## src/rtl/multdiv_sequencer_if.sv

```systemverilog
// Operation types shared with the decoder, and the request/response bundle
// between the execute stage (master) and the multiply/divide unit (slave).
package decode_pkg;
    typedef enum logic [2:0] {
        MULT_MUL  = 3'd0,
        MULT_MULW = 3'd1,
        MULT_DIV  = 3'd2,
        MULT_DIVU = 3'd3,
        MULT_REM  = 3'd4,
        MULT_REMU = 3'd5
    } mult_t;
endpackage

interface multdiv_sequencer_if #(parameter int XLEN = 64);
    import decode_pkg::*;

    logic            req_valid;
    logic            req_ready;
    mult_t           mult_type;
    logic            word;
    logic [XLEN-1:0] src_a;
    logic [XLEN-1:0] src_b;
    logic            flush;
    logic            resp_valid;
    logic            resp_ready;
    logic [XLEN-1:0] result;

    modport master (
        output req_valid, mult_type, word, src_a, src_b, flush, resp_ready,
        input  req_ready, resp_valid, result
    );

    modport slave (
        input  req_valid, mult_type, word, src_a, src_b, flush, resp_ready,
        output req_ready, resp_valid, result
    );
endinterface

```

## src/rtl/multdiv_sequencer.sv

```systemverilog
// Iterative multiply/divide unit: shift-add multiply and restoring divide,
// one bit per cycle, one operation in flight at a time.
//
// state | meaning
// IDLE  | waiting for a request, req_ready high
// MUL   | shift-add iterations, counter N-1 down to 0
// DIV   | restoring-divide iterations, counter N-1 down to 0
// DONE  | result held with resp_valid until resp_ready
module multdiv_sequencer
    import decode_pkg::*;
#(
    parameter int XLEN = 64
) (
    input  logic                 clk,
    input  logic                 resetn,
    multdiv_sequencer_if.slave   bus
);

    localparam int CW = $clog2(XLEN);
    localparam logic [CW-1:0] CNT_FULL = CW'(XLEN - 1);
    localparam logic [CW-1:0] CNT_WORD = CW'(31);

    typedef enum logic [1:0] {S_IDLE, S_MUL, S_DIV, S_DONE} state_t;

    function automatic logic [XLEN-1:0] sext32(input logic [31:0] v);
        return {{(XLEN-32){v[31]}}, v};
    endfunction

    state_t          state;
    logic [CW-1:0]   cnt;
    logic            word_q, rem_q, q_neg, r_neg;
    logic [XLEN-1:0] acc, mcand, mplier;
    logic [XLEN-1:0] rem, quo, divisor;
    logic            req_ready_q, resp_valid_q;
    logic [XLEN-1:0] result_q;

    logic            word_in, mul_in, signed_in, rem_in, sa, sb, div_zero, ovf;
    logic [XLEN-1:0] a_ext, b_ext, min_ext, mag_a, mag_b, spec_raw, spec_res;

    // Request decode: operand extension, sign capture and IDLE->DONE shortcuts.
    always_comb begin
        word_in   = bus.word | (bus.mult_type == MULT_MULW);
        mul_in    = (bus.mult_type == MULT_MUL) | (bus.mult_type == MULT_MULW);
        signed_in = (bus.mult_type == MULT_DIV) | (bus.mult_type == MULT_REM);
        rem_in    = (bus.mult_type == MULT_REM) | (bus.mult_type == MULT_REMU);
        a_ext     = bus.src_a;
        b_ext     = bus.src_b;
        if (word_in) begin
            a_ext = signed_in ? sext32(bus.src_a[31:0]) : {{(XLEN-32){1'b0}}, bus.src_a[31:0]};
            b_ext = signed_in ? sext32(bus.src_b[31:0]) : {{(XLEN-32){1'b0}}, bus.src_b[31:0]};
        end
        min_ext  = word_in ? sext32(32'h8000_0000) : {1'b1, {(XLEN-1){1'b0}}};
        sa       = signed_in & a_ext[XLEN-1];
        sb       = signed_in & b_ext[XLEN-1];
        mag_a    = sa ? -a_ext : a_ext;
        mag_b    = sb ? -b_ext : b_ext;
        div_zero = (b_ext == '0);
        ovf      = signed_in && (a_ext == min_ext) && (b_ext == '1);
        spec_raw = div_zero ? (rem_in ? a_ext : '1) : (rem_in ? '0 : min_ext);
        spec_res = word_in ? sext32(spec_raw[31:0]) : spec_raw;
    end

    logic [XLEN-1:0] acc_nx, rem_nx, quo_nx, q_mag, div_raw, fin_div, fin_mul;
    logic [XLEN:0]   rem_sh, rem_diff;
    logic            ge;

    // One iteration step for each datapath, plus the final result as seen
    // on the last iteration (sign fix-up and word sign-extension included).
    always_comb begin
        acc_nx   = acc + (mplier[0] ? mcand : '0);
        rem_sh   = {rem, quo[XLEN-1]};
        rem_diff = rem_sh - {1'b0, divisor};
        ge       = ~rem_diff[XLEN];
        rem_nx   = ge ? rem_diff[XLEN-1:0] : rem_sh[XLEN-1:0];
        quo_nx   = {quo[XLEN-2:0], ge};
        q_mag    = word_q ? {{(XLEN-32){1'b0}}, quo_nx[31:0]} : quo_nx;
        div_raw  = rem_q ? (r_neg ? -rem_nx : rem_nx) : (q_neg ? -q_mag : q_mag);
        fin_div  = word_q ? sext32(div_raw[31:0]) : div_raw;
        fin_mul  = word_q ? sext32(acc_nx[31:0]) : acc_nx;
    end

    // Sequencing FSM with registered handshake outputs and result.
    always_ff @(posedge clk or negedge resetn) begin
        if (!resetn) begin
            state        <= S_IDLE;
            cnt          <= '0;
            word_q       <= 1'b0;
            rem_q        <= 1'b0;
            q_neg        <= 1'b0;
            r_neg        <= 1'b0;
            acc          <= '0;
            mcand        <= '0;
            mplier       <= '0;
            rem          <= '0;
            quo          <= '0;
            divisor      <= '0;
            req_ready_q  <= 1'b0;
            resp_valid_q <= 1'b0;
            result_q     <= '0;
        end else if (bus.flush) begin
            state        <= S_IDLE;
            resp_valid_q <= 1'b0;
            req_ready_q  <= 1'b1;
        end else begin
            unique case (state)
                S_IDLE: begin
                    if (bus.req_valid && req_ready_q) begin
                        req_ready_q <= 1'b0;
                        word_q      <= word_in;
                        rem_q       <= rem_in;
                        cnt         <= word_in ? CNT_WORD : CNT_FULL;
                        if (mul_in) begin
                            acc    <= '0;
                            mcand  <= a_ext;
                            mplier <= b_ext;
                            state  <= S_MUL;
                        end else if (div_zero || ovf) begin
                            result_q     <= spec_res;
                            resp_valid_q <= 1'b1;
                            state        <= S_DONE;
                        end else begin
                            // Word dividends start in the top half so quo[MSB]
                            // feeds their bits on the 32 iterations.
                            rem     <= '0;
                            quo     <= word_in ? {mag_a[31:0], {(XLEN-32){1'b0}}} : mag_a;
                            divisor <= mag_b;
                            q_neg   <= sa ^ sb;
                            r_neg   <= sa;
                            state   <= S_DIV;
                        end
                    end else begin
                        req_ready_q <= 1'b1;
                    end
                end
                S_MUL: begin
                    acc    <= acc_nx;
                    mcand  <= mcand << 1;
                    mplier <= mplier >> 1;
                    if (cnt == '0) begin
                        result_q     <= fin_mul;
                        resp_valid_q <= 1'b1;
                        state        <= S_DONE;
                    end else begin
                        cnt <= cnt - 1'b1;
                    end
                end
                S_DIV: begin
                    rem <= rem_nx;
                    quo <= quo_nx;
                    if (cnt == '0) begin
                        result_q     <= fin_div;
                        resp_valid_q <= 1'b1;
                        state        <= S_DONE;
                    end else begin
                        cnt <= cnt - 1'b1;
                    end
                end
                S_DONE: begin
                    if (bus.resp_ready) begin
                        resp_valid_q <= 1'b0;
                        req_ready_q  <= 1'b1;
                        state        <= S_IDLE;
                    end
                end
                default: state <= S_IDLE;
            endcase
        end
    end

    assign bus.req_ready  = req_ready_q;
    assign bus.resp_valid = resp_valid_q;
    assign bus.result     = result_q;

endmodule
```

## src/flat_wrapper.sv

```systemverilog
// flat-port wrapper written by rule: the top's interface ports become plain ports
module multdiv_sequencer_flat import decode_pkg::*;
#(
    parameter int XLEN = 64
)
  (clk, resetn, bus_req_valid, bus_mult_type, bus_word, bus_src_a, bus_src_b, bus_flush, bus_resp_ready, bus_req_ready, bus_resp_valid, bus_result);
  multdiv_sequencer_if #(.XLEN(XLEN)) bus_i ();
  input  logic clk;
  input  logic resetn;
  input wire logic [$bits(bus_i.req_valid)-1:0] bus_req_valid;
  input wire logic [$bits(bus_i.mult_type)-1:0] bus_mult_type;
  input wire logic [$bits(bus_i.word)-1:0] bus_word;
  input wire logic [$bits(bus_i.src_a)-1:0] bus_src_a;
  input wire logic [$bits(bus_i.src_b)-1:0] bus_src_b;
  input wire logic [$bits(bus_i.flush)-1:0] bus_flush;
  input wire logic [$bits(bus_i.resp_ready)-1:0] bus_resp_ready;
  output wire logic [$bits(bus_i.req_ready)-1:0] bus_req_ready;
  output wire logic [$bits(bus_i.resp_valid)-1:0] bus_resp_valid;
  output wire logic [$bits(bus_i.result)-1:0] bus_result;
  assign bus_i.req_valid = bus_req_valid;
  assign bus_i.mult_type = bus_mult_type;
  assign bus_i.word = bus_word;
  assign bus_i.src_a = bus_src_a;
  assign bus_i.src_b = bus_src_b;
  assign bus_i.flush = bus_flush;
  assign bus_i.resp_ready = bus_resp_ready;
  assign bus_req_ready = bus_i.req_ready;
  assign bus_resp_valid = bus_i.resp_valid;
  assign bus_result = bus_i.result;
  multdiv_sequencer #(.XLEN(XLEN)) u_core (.clk(clk), .resetn(resetn), .bus(bus_i));
endmodule
```

## config.mk

```make
export PLATFORM = asap7
export DESIGN_NAME = multdiv_sequencer_flat
export DESIGN_NICKNAME = d
export VERILOG_FILES = /design/src/rtl/multdiv_sequencer_if.sv /design/src/rtl/multdiv_sequencer.sv /design/src/flat_wrapper.sv
export SDC_FILE = /design/constraint.sdc
export NUM_CORES = 2
export LEC_CHECK = 0
export BUFFER_PORTS_ARGS = -buffer_cell BUFx2_ASAP7_75t_R
export CORE_ASPECT_RATIO = 0.7
export CORE_MARGIN = 1
export CORE_UTILIZATION = 55
export CORNER = WC
export CTS_CLUSTER_DIAMETER = 50
export DETAILED_ROUTE_END_ITERATION = 12
export GPL_ROUTABILITY_DRIVEN = 0
export HOLD_SLACK_MARGIN = 5.0
export PLACE_DENSITY_LB_ADDON = 0.3
export SLEW_MARGIN = 0
export SYNTH_ARGS = -nofsm -noshare
export SYNTH_HDL_FRONTEND = slang
export SYNTH_SLANG_ARGS = --single-unit
```

## constraint.sdc

```tcl
# times in ps, capacitances in fF
create_clock -name clk -period 3000 [get_ports clk]
set_clock_uncertainty 20 [all_clocks]
set_input_delay 300 -clock clk [delete_from_list [all_inputs] [get_ports clk]]
set_output_delay 300 -clock clk [all_outputs]
set_load 1 [all_outputs]
```

## asap7_excerpts/config.mk

```make
# Some lines of asap7/config.mk
# A value set with ?= is a default, which the design's own settings replace.
export DONT_USE_CELLS          = *x1p*_ASAP7* *xp*_ASAP7*
export DONT_USE_CELLS          += SDF* ICG*
export PLACE_DENSITY ?= 0.60
export MIN_ROUTING_LAYER       ?= M2
export MIN_CLK_ROUTING_LAYER   ?= M4
export MAX_ROUTING_LAYER       ?= M7
```

## asap7_excerpts/tech.lef

```lef
# Some lines of asap7/lef/asap7_tech_1x_201209.lef
LAYER M1
  TYPE ROUTING ;
  DIRECTION VERTICAL ;
  PITCH 0.036 ;
  WIDTH 0.018 ;
END M1
LAYER M2
  TYPE ROUTING ;
  DIRECTION HORIZONTAL ;
  WIDTH 0.018 ;
  PITCH 0.045 0.036 ;
END M2
LAYER M3
  TYPE ROUTING ;
  DIRECTION VERTICAL ;
  PITCH 0.036 ;
  WIDTH 0.018 ;
END M3
LAYER M4
  TYPE ROUTING ;
  DIRECTION HORIZONTAL ;
  PITCH 0.048 ;
  WIDTH 0.024 ;
END M4
LAYER M5
  TYPE ROUTING ;
  DIRECTION VERTICAL ;
  PITCH 0.048 ;
  WIDTH 0.024 ;
END M5
LAYER M6
  TYPE ROUTING ;
  DIRECTION HORIZONTAL ;
  PITCH 0.064 ;
  WIDTH 0.032 ;
END M6
LAYER M7
  TYPE ROUTING ;
  DIRECTION VERTICAL ;
  PITCH 0.064 ;
  WIDTH 0.032 ;
  TYPE ROUTING ;
  DIRECTION VERTICAL ;
END M7
# Some lines of asap7/lef/asap7sc7p5t_28_R_1x_220121a.lef
SITE asap7sc7p5t
  CLASS CORE ;
  SIZE 0.054 BY 0.270 ;
END asap7sc7p5t
```

## asap7_excerpts/setRC.tcl

```tcl
# Some lines of asap7/setRC.tcl
# Resistance in kohm and capacitance in fF, per um of wire. Final timing uses extracted values instead.
set_layer_rc -layer M2 -resistance 4.62311E-02 -capacitance 1.84542E-01
set_layer_rc -layer M3 -resistance 3.63251E-02 -capacitance 1.53955E-01
set_layer_rc -layer M4 -resistance 2.03083E-02 -capacitance 1.89434E-01
set_layer_rc -layer M5 -resistance 1.93005E-02 -capacitance 1.71593E-01
set_layer_rc -layer M6 -resistance 1.18619E-02 -capacitance 1.76146E-01
set_layer_rc -layer M7 -resistance 1.25311E-02 -capacitance 1.47030E-01
set_wire_rc -signal -resistance 3.23151E-02 -capacitance 1.73323E-01
set_wire_rc -clock -resistance 5.13971E-02 -capacitance 1.44549E-01
```

## asap7_excerpts/cells.lib

```liberty
/* Excerpt of the cell library that the flow read, with its values unchanged. Cells: for some kinds
   of gate, the type with the most instances after synthesis. Some cells of the worst setup path
   after synthesis are included. Some of that path's arcs have their delay table, in full. Of an
   arc's conditions, only those that set its delay on the path are kept. All files have the units
   and conditions of the first. Other cells, attributes and tables are omitted. */
/* asap7/lib/NLDM/asap7sc7p5t_AO_RVT_SS_nldm_211120.lib.gz */
library (asap7sc7p5t_AO_RVT_SS_nldm_211120) {
  delay_model : table_lookup;
  capacitive_load_unit (1,ff);
  leakage_power_unit : "1pW";
  time_unit : "1ps";
  voltage_unit : "1V";
  input_threshold_pct_fall : 50;
  input_threshold_pct_rise : 50;
  nom_temperature : 100;
  nom_voltage : 0.63;
  output_threshold_pct_fall : 50;
  output_threshold_pct_rise : 50;
  slew_lower_threshold_pct_fall : 10;
  slew_lower_threshold_pct_rise : 10;
  slew_upper_threshold_pct_fall : 90;
  slew_upper_threshold_pct_rise : 90;
  operating_conditions (PVT_0P63V_100C) {
    process : 1;
    temperature : 100;
    voltage : 0.63;
  }
  cell (AO21x1_ASAP7_75t_R) {
    area : 0.08748;
    leakage_power () {
      value : 1595.57;
    }
    pin (Y) {
      direction : output;
      function : "(A1 * A2) + (B)";
    }
    pin (A1) {
      direction : input;
      capacitance : 0.514506;
      rise_capacitance : 0.514506;
      fall_capacitance : 0.50706;
    }
    pin (A2) {
      direction : input;
      capacitance : 0.528252;
      rise_capacitance : 0.528014;
      fall_capacitance : 0.528252;
    }
    pin (B) {
      direction : input;
      capacitance : 0.529141;
      rise_capacitance : 0.525341;
      fall_capacitance : 0.529141;
    }
  }
}
/* asap7/lib/NLDM/asap7sc7p5t_INVBUF_RVT_SS_nldm_220122.lib.gz */
library (asap7sc7p5t_INVBUF_RVT_SS_nldm_211120) {
  cell (INVx1_ASAP7_75t_R) {
    area : 0.04374;
    leakage_power () {
      value : 707.158;
    }
    pin (Y) {
      direction : output;
      function : "!A";
    }
    pin (A) {
      direction : input;
      capacitance : 0.578766;
      rise_capacitance : 0.578766;
      fall_capacitance : 0.578112;
    }
  }
}
/* asap7/lib/NLDM/asap7sc7p5t_OA_RVT_SS_nldm_211120.lib.gz */
library (asap7sc7p5t_OA_RVT_SS_nldm_211120) {
  lu_table_template (delay_template_7x7_x1) {
    variable_1 : input_net_transition;
    variable_2 : total_output_net_capacitance;
  }
  cell (OAI21x1_ASAP7_75t_R) {
    area : 0.11664;
    pin (Y) {
      direction : output;
      function : "(!A1 * !A2) + (!B)";
      timing () {
        related_pin : "B";
        timing_sense : negative_unate;
        timing_type : combinational;
        when : "(!A1 * A2)";
        cell_rise (delay_template_7x7_x1) {
          index_1 ("5, 10, 20, 40, 80, 160, 320");
          index_2 ("0.72, 1.44, 2.88, 5.76, 11.52, 23.04, 46.08");
          values ( \
            "8.19309, 10.6471, 15.4318, 24.8415, 43.4322, 80.3532, 154.138", \
            "10.0021, 12.4443, 17.2734, 26.6699, 45.2691, 82.1106, 155.905", \
            "13.127, 16.0985, 20.9088, 30.3401, 48.9148, 85.7386, 159.617", \
            "17.3281, 21.4782, 27.9025, 37.7898, 56.5249, 93.3597, 166.807", \
            "22.5273, 28.4069, 37.5461, 51.2348, 71.7405, 108.416, 181.954", \
            "29.4795, 37.3772, 49.853, 68.9782, 97.3954, 139.059, 212.137", \
            "37.8437, 48.1842, 65.2948, 91.8773, 131.752, 189.849, 273.82" \
          );
        }
      }
    }
    pin (A1) {
      direction : input;
      capacitance : 1.02824;
      rise_capacitance : 1.02824;
      fall_capacitance : 1.01848;
    }
    pin (A2) {
      direction : input;
      capacitance : 0.874367;
      rise_capacitance : 0.874367;
      fall_capacitance : 0.872499;
    }
    pin (B) {
      direction : input;
      capacitance : 1.16756;
      rise_capacitance : 1.16664;
      fall_capacitance : 1.16756;
    }
  }
}
/* asap7/lib/NLDM/asap7sc7p5t_SEQ_RVT_SS_nldm_220123.lib */
library (asap7sc7p5t_SEQ_RVT_SS_nldm_220123) {
  cell (DFFASRHQNx1_ASAP7_75t_R) {
    area : 0.37908;
    leakage_power () {
      value : 4004.39;
    }
    pin (QN) {
      direction : output;
      function : "IQN";
    }
    pin (CLK) {
      direction : input;
      capacitance : 0.433982;
      rise_capacitance : 0.433982;
      fall_capacitance : 0.433396;
    }
    pin (D) {
      direction : input;
      capacitance : 0.527811;
      rise_capacitance : 0.527811;
      fall_capacitance : 0.521693;
    }
    pin (RESETN) {
      direction : input;
      capacitance : 0.704025;
      rise_capacitance : 0.704025;
      fall_capacitance : 0.701066;
    }
    pin (SETN) {
      direction : input;
      capacitance : 1.02641;
      rise_capacitance : 1.02641;
      fall_capacitance : 1.0259;
    }
    ff (IQN,IQNN) {
      clear : "!SETN";
      clocked_on : "CLK";
      next_state : "!D";
      preset : "!RESETN";
    }
  }
}
/* asap7/lib/NLDM/asap7sc7p5t_SIMPLE_RVT_SS_nldm_211120.lib.gz */
library (asap7sc7p5t_SIMPLE_RVT_SS_nldm_211120) {
  lu_table_template (delay_template_7x7_x1) {
    variable_1 : input_net_transition;
    variable_2 : total_output_net_capacitance;
  }
  cell (OR4x1_ASAP7_75t_R) {
    area : 0.10206;
    pin (Y) {
      direction : output;
      function : "(A) + (B) + (C) + (D)";
      timing () {
        related_pin : "A";
        timing_sense : positive_unate;
        timing_type : combinational;
        cell_fall (delay_template_7x7_x1) {
          index_1 ("5, 10, 20, 40, 80, 160, 320");
          index_2 ("0.72, 1.44, 2.88, 5.76, 11.52, 23.04, 46.08");
          values ( \
            "50.1902, 56.5222, 66.5801, 83.3008, 112.865, 169.198, 280.721", \
            "50.6596, 56.9817, 67.0799, 83.7848, 113.391, 169.679, 281.2", \
            "52.3696, 58.6737, 68.78, 85.5284, 115.071, 171.416, 282.938", \
            "57.2389, 63.5329, 73.6193, 90.342, 119.919, 176.262, 287.793", \
            "67.2633, 73.7112, 83.9587, 100.724, 130.36, 186.675, 298.191", \
            "81.4114, 87.9599, 98.5347, 115.88, 146.335, 202.887, 314.39", \
            "102.339, 109.308, 120.295, 138.114, 168.306, 225.757, 337.953" \
          );
        }
      }
    }
    pin (A) {
      direction : input;
      capacitance : 0.553988;
      rise_capacitance : 0.553988;
      fall_capacitance : 0.55117;
    }
    pin (B) {
      direction : input;
      capacitance : 0.50988;
      rise_capacitance : 0.503481;
      fall_capacitance : 0.50988;
    }
    pin (C) {
      direction : input;
      capacitance : 0.505853;
      rise_capacitance : 0.497947;
      fall_capacitance : 0.505853;
    }
    pin (D) {
      direction : input;
      capacitance : 0.524946;
      rise_capacitance : 0.515291;
      fall_capacitance : 0.524946;
    }
  }
}
```

======== After elaboration in Yosys (flattened, before gate mapping) ========
Index checks and enable logic that the tools add are counted.
word-level totals
  bits in registers ....................... 462
  memory bits (read-only) ................. 0
  bits in latches ......................... 0
  output and inout bits ................... 66
  bits in writable memories ............... 0
  memories kept ........................... 0
cells by class
  shift-type cells ........................ 0
  reductions and logical operators ........ 23
  $mul .................................... 0
  div/mod/pow operators ................... 0
  muxes and demuxes ....................... 65
  equal/unequal tests ..................... 22
  order comparisons ....................... 0
  $add $sub $neg .......................... 7
  bitwise gates (word level) .............. 11
operator list
  kind                                                             count
  64-bit 2-to-1 mux                                                36
  64-bit case mux with 2 select lines                              5
  64-bit negation                                                  4
  64-bit case mux with 3 select lines                              1
  65-bit by 64-bit subtractor with 65-bit output                   1
  64-bit adder                                                     1
  64-bit equality test                                             1
  64-bit equality test, second input constant                      1
  64-bit zero test                                                 1
  63-bit 2-to-1 mux                                                1
  6-bit 2-to-1 mux                                                 3
  5-bit AND reduction                                              3
  6-bit case mux with 2 select lines                               1
  1-bit 2-to-1 mux                                                 10
  2-bit 2-to-1 mux                                                 5
  2-bit by 1-bit != test with 1-bit output, second input constant  5
  4-bit AND reduction                                              2
  7-bit AND reduction                                              1
  3-bit equality test, second input constant                       2
  6-bit zero test                                                  1
  2-bit != test, second input constant                             3
  3-bit by 2-bit != test with 1-bit output, second input constant  2
  3-bit != test, second input constant                             2
  2-bit case mux with 3 select lines                               1
  other kinds (21)                                                 35

======== Logic depth before layout (Yosys ltp) ========
  word-level depth ........................ 13
  depth in mapped cells ................... 25
  gate-level depth less buffers ........... 20

======== Worst setup path after synthesis ========
OpenSTA, ideal clock, no wires.
  path type ............................... input to register
  start point ............................. input bus_src_b[3]
  end point ............................... register u_core.result_q[43] (netlist: u_core.bus.result[43])
  path slack .............................. 1517.3 ps
  required time ........................... 2945.9 ps
  stages on the path ...................... 20
  buffers on the path ..................... 2
  arrival time ............................ 1428.6 ps
  cell sequence ........................... OR5x1 OR4x1 OR4x1 OR5x1 OR4x1 OR4x1 AO21x1 OR5x1 OR5x1 OR4x1 NOR2x1 OA21x2 AOI21x1 NOR2x1 BUFx2 BUFx3 OAI21x1 OA211x2 OAI21x1 OA21x2
between the ends
  cells in the longest elaborated chain, start to end .. 9
RTL lines
  element                              line                      RTL
  start, declared                      flat_wrapper.sv:14        input wire logic [$bits(bus_i.src_b)-1:0] bus_src_b;
  64-bit 2-to-1 mux                    multdiv_sequencer.sv:50   b_ext = signed_in ? sext32(bus.src_b[31:0]) : {{(XLEN-32){1'b0}}, bus.src_b[31:0]};
  64-bit 2-to-1 mux *                  multdiv_sequencer.sv:48   if (word_in) begin
  64-bit zero test                     multdiv_sequencer.sv:57   div_zero = (b_ext == '0);
  64-bit 2-to-1 mux                    multdiv_sequencer.sv:59   spec_raw = div_zero ? (rem_in ? a_ext : '1) : (rem_in ? '0 : min_ext);
  64-bit 2-to-1 mux                    multdiv_sequencer.sv:60   spec_res = word_in ? sext32(spec_raw[31:0]) : spec_raw;
  64-bit 2-to-1 mux                    multdiv_sequencer.sv:117  end else if (div_zero || ovf) begin
  64-bit 2-to-1 mux                    multdiv_sequencer.sv:112  if (mul_in) begin
  64-bit 2-to-1 mux                    multdiv_sequencer.sv:107  if (bus.req_valid && req_ready_q) begin
  64-bit case mux with 3 select lines  multdiv_sequencer.sv:105  unique case (state)
  end signal, assigned                 multdiv_sequencer.sv:118  result_q <= spec_res;
  end signal, assigned                 multdiv_sequencer.sv:140  result_q <= fin_mul;
  end signal, assigned                 multdiv_sequencer.sv:151  result_q <= fin_div;
  end, declared                        multdiv_sequencer.sv:35   logic [XLEN-1:0] result_q;
Mark *: on every way between the ends. The rest lies on a longest branch, timed or not. The select of a mux whose other input is x is not followed.
A chain may end at the register's enable or synchronous reset.

======== Worst setup path in the final report ========
  start point ............................. input bus_src_b[0]
  end point ............................... register u_core.quo[45]
between the ends
  cells in the longest elaborated chain, start to end .. 7
RTL lines
  element                                 line                      RTL
  64-bit 2-to-1 mux                       multdiv_sequencer.sv:50
  64-bit 2-to-1 mux *                     multdiv_sequencer.sv:48
  64-bit equality test                    multdiv_sequencer.sv:58   ovf = signed_in && (a_ext == min_ext) && (b_ext == '1);
  1-bit logical AND                       multdiv_sequencer.sv:58
  1-bit logical OR *                      multdiv_sequencer.sv:117
  2-bit != test (no source line) *        --
  5-bit AND reduction (no source line) *  --
  end signal, assigned                    multdiv_sequencer.sv:125  quo <= word_in ? {mag_a[31:0], {(XLEN-32){1'b0}}} : mag_a;
  end signal, assigned                    multdiv_sequencer.sv:149  quo <= quo_nx;
  end, declared                           multdiv_sequencer.sv:33   logic [XLEN-1:0] rem, quo, divisor;
Mark *: on every way between the ends. The rest lies on a longest branch, timed or not.

======== The excerpt's cells in the synthesized netlist ========
instances and area
  library cell      count  area of all instances (um^2)
  AO21x1            600    52.488
  DFFASRHQNx1       462    175.135
  INVx1             457    19.989
  OAI21x1           146    17.029
  OR4x1             84     8.573
  other types (37)  3334   370.755
  all cells         5083   643.969

======== Worst setup path after synthesis, arc by arc ========
OpenSTA, ideal clock, no wires.
start of the path
  path type ............................... input to register
  input arrival ........................... 300.0 ps
arcs
  library cell  arc    edges       slew at the input (ps)  fanout  output load (fF)  arc delay (ps)
  OR5x1         E->Y   fall->fall  0.0                     5       3.11              89.2
  OR4x1         D->Y   fall->fall  51.2                    4       2.11              75.5
  OR4x1         C->Y   fall->fall  36.8                    4       2.07              72.4
  OR5x1         E->Y   fall->fall  36.4                    6       3.12              96.0
  OR4x1         C->Y   fall->fall  51.3                    2       0.96              66.1
  OR4x1         D->Y   fall->fall  25.3                    3       1.93              70.3
  AO21x1        B->Y   fall->fall  35.0                    3       1.85              45.3
  OR5x1         E->Y   fall->fall  26.2                    4       2.36              88.9
  OR5x1         E->Y   fall->fall  43.6                    3       1.96              88.4
  OR4x1         A->Y   fall->fall  39.5                    7       4.43              82.5
  NOR2x1        A->Y   fall->rise  58.7                    7       3.85              47.9
  OA21x2        A2->Y  rise->rise  65.8                    1       1.07              45.5
  AOI21x1       B->Y   rise->fall  18.1                    2       1.50              16.8
  NOR2x1        B->Y   fall->rise  30.8                    4       2.05              28.4
  BUFx2         A->Y   rise->rise  39.3                    10      5.32              49.9
  BUFx3         A->Y   rise->rise  43.5                    10      6.21              46.1
  OAI21x1       A1->Y  rise->fall  35.9                    1       0.37              15.3
  OA211x2       C->Y   fall->fall  20.4                    1       1.17              59.2
  OAI21x1       B->Y   fall->rise  23.1                    1       0.53              13.0
  OA21x2        B->Y   rise->rise  21.4                    1       0.53              31.9
at the end point
  arrival time ............................ 1428.6 ps
  required time ........................... 2945.9 ps
  path slack .............................. 1517.3 ps

==> results.cfg <==
[route]
drc = 0
drt_iter0_drc = 1832
antenna_left = 0
routed_wl_um = 19300
wl_per_cell_um = 3.33
viasPerCell = 9.44
drt-pass1-iter-count = 5
via_count = 54600

[critical_path]
worst_setup_path_end_kind = flop
rr_worst_depth = 21
critPathTopFamily = simple AND/OR/NAND/NOR gates
critical_path_class = in2reg
worst_ep_required_time_ps = 3092
critPathMaxStageDelay_ps = 125
cp_slowest_cell = BUFx5
cpMostUsedCell = OR4x1
cp.buffers_inverters = 3
cp-start-kind = input pin
cp_data_arrival_time_ps = 1827
crit_cells = 19
cp_cell_sequence = BUFx2 > OR5x1 > OR4x1 > OR4x1 > OR5x1 > OR4x1 > OR4x1 > AO21x1 > OR5x1 > OR5x1 > OR4x1 > NOR2x1 > OR3x1 > OA21x2 > NOR3x1 > BUFx5 > BUFx5 > OA211x2 > AOI21x1
critPathMaxFanout = 67

[synthesis]
ys_types = 42
yosysSeqAreaShare_pct = 27.2
ys_seq_elements = 462
synth_ff_type = DFFASRHQNx1
synthTopCellsByArea = DFFASRHQNx1 (27%), XNOR2x2 (9.0%), AO21x1 (8.2%)
syn_inst = 5083
postSynth.asyncResetShare_pct = 100
mappedNetlistArea_um2 = 644
synth.avg_cell_area_um2 = 0.127
yosysTopAreaCellShare_pct = 27.2
synth_top_area_cell = DFFASRHQNx1
yosys_warnings = 1

[grt]
grt_overflow = 0
grt_pass1_vias = 44300
grt_pass1_wl_um = 27600
grt_max_degree = 79
grtUsageTotal_pct = 16.8

[place]
dpl.hpwl_um = 14900
port_buffers = 202

[clock_tree]
clkTransAtPathRegs_ps = 28
clockBufferDepth = 3
hold_buffers = 0
cts_resized = 0
cts_made_buffers = 28
tritoncts = built
worstSkewPairLatency_ps = 165
cts-root-buf = BUFx8
cts-htree-levels = 1
cts_setup_buffers = 0
cts_sinks = 462

[pwr]
p_seq_share_pct = 29.8
p_leak_nw = 7910
p_switching_w = 0.000421
pwr-share-clk_pct = 11.9
p_per_area_mw_per_mm2 = 1440
combPwrFrac_pct = 58.2
netSwitchingFraction_pct = 43.1
peakVddDrop_mv = 0.763
intPower_w = 0.000547

[job]
maxCapViolations = 0

[sta]
min_period_over_period_pct = 57.8
holdWs_ps = 67.1
fmax_mhz = 576
fin_crit_ps = 1735
setup_violations = 0
rsz0062_at_grt = false
setup_tns_ps = 0
relSlewSlack_pct = 10.0
report.final.hold_viol_count = 0
worstMarginPinSlew_ps = 288
drv_slew = 0

[floorplan]
core_area_mm2 = 0.00116
io_pins = 203
row_count = 105
die_height_um = 30.6
die_area_mm2 = 0.00131
start_util_pct = 55.6
die_width_um = 42.9

[final_layout]
fillers = 6041
synthToLayoutAreaGrowth_pct = 5.61
drive_gt1_share_pct = 35.3
diodes = 0
layout.nets = 5644

[worst_hold_path]
hold_depth = 1
hp-class = reg2reg

[run_status]
status = completed
Yosys cell counts (5+ instances only):
library cell and n:
AND2x2 359, AND3x1 209, AND4x1 108, AND5x1 36
AO211x2 16, AO21x1 600, AO221x1 126, AO222x2 25
AO22x1 29, AO31x2 6, AO32x1 21, AOI211x1 22
AOI21x1 100, AOI221x1 5, AOI22x1 7, BUFx2 331
DFFASRHQNx1 462, INVx1 457, MAJx2 49, NAND2x1 201
NAND3x1 9, NOR2x1 188, NOR3x1 23, OA211x2 126
OA21x2 338, OA222x2 72, OA22x2 20, OA31x2 16
OAI21x1 146, OAI22x1 48, OR2x2 134, OR3x1 205
OR4x1 84, OR5x1 30, XNOR2x2 361, XOR2x2 108
registers in the layout (all words and copies together), names as in the netlist:
name / cells
u_core.rem: 64
u_core.word_q: 1
u_core.bus.result: 64
u_core.mplier: 64
u_core.acc: 64
u_core.quo: 64
u_core.divisor: 64
u_core.bus.resp_valid: 1
u_core.r_neg: 1
u_core.bus.req_ready: 1
u_core.mcand: 64
u_core.cnt: 6
u_core.state: 2
u_core.rem_q: 1
u_core.q_neg: 1
per-stage QoR:
step / power [W] / worst slack [ps] / utilization [%] / instances / instance area, um2
finish: 0.000976 / 1265 / 58.8 / 5791 / 680
detailed placement: 0.000848 / 1153 / 57.7 / 5739 / 668
global route: 0.00100 / 1250 / 58.8 / 5791 / 680
global placement: 0.000842 / 1171 / 57.7 / 5739 / 668
CTS: 0.000963 / 1312 / 58.8 / 5791 / 680
floorplan: 0.000756 / 1517 / - / 5544 / 664
power groups by stage:
stage	clock network [W]	logic, W	registers, W
floorplan	0	0.000494	0.000262
global placement	0	0.000552	0.000291
detailed placement	0	0.000556	0.000292
CTS	0.000116	0.000558	0.000289
global route	0.000121	0.000586	0.000295
finish	0.000117	0.000568	0.000291
worst paths after layout:
path | from | endpoint | slack (ps)
max | bus_src_b[0] | u_core.quo[45]$_DFFE_PN0P_ | 1265
min | u_core.bus.result[31]$_DFFE_PN0P_ | u_core.bus.result[31]$_DFFE_PN0P_ | 67
max reg2reg | u_core.divisor[57]$_DFFE_PN0P_ | u_core.bus.result[44]$_DFFE_PN0P_ | 1330
min reg2reg | u_core.bus.result[31]$_DFFE_PN0P_ | u_core.bus.result[31]$_DFFE_PN0P_ | 67
max in group asynchronous | resetn | u_core.mplier[9]$_DFFE_PN0P_ | 2415
min in group asynchronous | resetn | u_core.rem[7]$_DFFE_PN0P_ | 146
kinds of logic (layout without fill, tap and decap cells):
kind of cell,Yosys count,count (layout),synth area share (%)
AND/OR/NAND/NOR,1586,1586,22.6
buffers and inverters,789,773,6.86
flip-flops,462,462,27.2
adder cells (fa/ha/maj),50,50,1.03
other,1,462,0.00679
XOR/XNOR,469,469,11.7
AO/OA/AOI/OAI,1726,1726,30.6
placed cells by master, fill, tap and decap left out, types with 14 or more instances in the layout:
cell,synthesis,final
DFFASRHQNx1,462,462
AND3x1,209,209
BUFx16f,0,25
XOR2x2,108,108
AO21x1,600,599
MAJx2,49,49
OA211x2,126,126
AND2x2,359,359
AO22x1,29,29
AO32x1,21,21
OA31x2,16,16
TIEHIx1,1,462
AOI21x1,100,100
AO222x2,25,25
AND4x1,108,108
OR3x1,205,205
NOR2x1,188,188
NOR3x1,23,23
INVx1,457,454
OR2x2,134,134
BUFx3,1,14
AO221x1,126,126
OAI22x1,48,48
OA222x2,72,72
AO211x2,16,16
AOI211x1,22,22
BUFx5,0,16
NAND2x1,201,201
OA22x2,20,20
AND5x1,36,36
OR4x1,84,84
OA21x2,338,338
XNOR2x2,361,361
OAI21x1,146,146
OR5x1,30,30
BUFx2,331,236
per-layer routing:
metal	wire length, um	track usage [%]	up-vias	share of wire, %
M3	8160	29.4	6051	42
M2	6630	43.4	29600	34
M1	-	-	18600	-
M7	0	0	-	0
M4	4070	8.34	441	21
M6	96	0.678	0	0.50
M5	349	1.66	38	1.8
layout make-up:
cell class / count / area (um2) / area share, %
tie: 462 / 20.2 / 2.97
timing repair buffer: 264 / 20.3 / 2.98
inverter: 457 / 20.0 / 2.95
multi-input combinational: 3831 / 425 / 62.4
sequential: 462 / 175 / 25.8
clock inverter: 13 / 1.92 / 0.283
tap: 263 / 7.67 / 1.13
clock buffer: 39 / 10.2 / 1.51
No activity file was read; power rests on OpenSTA's default activity.
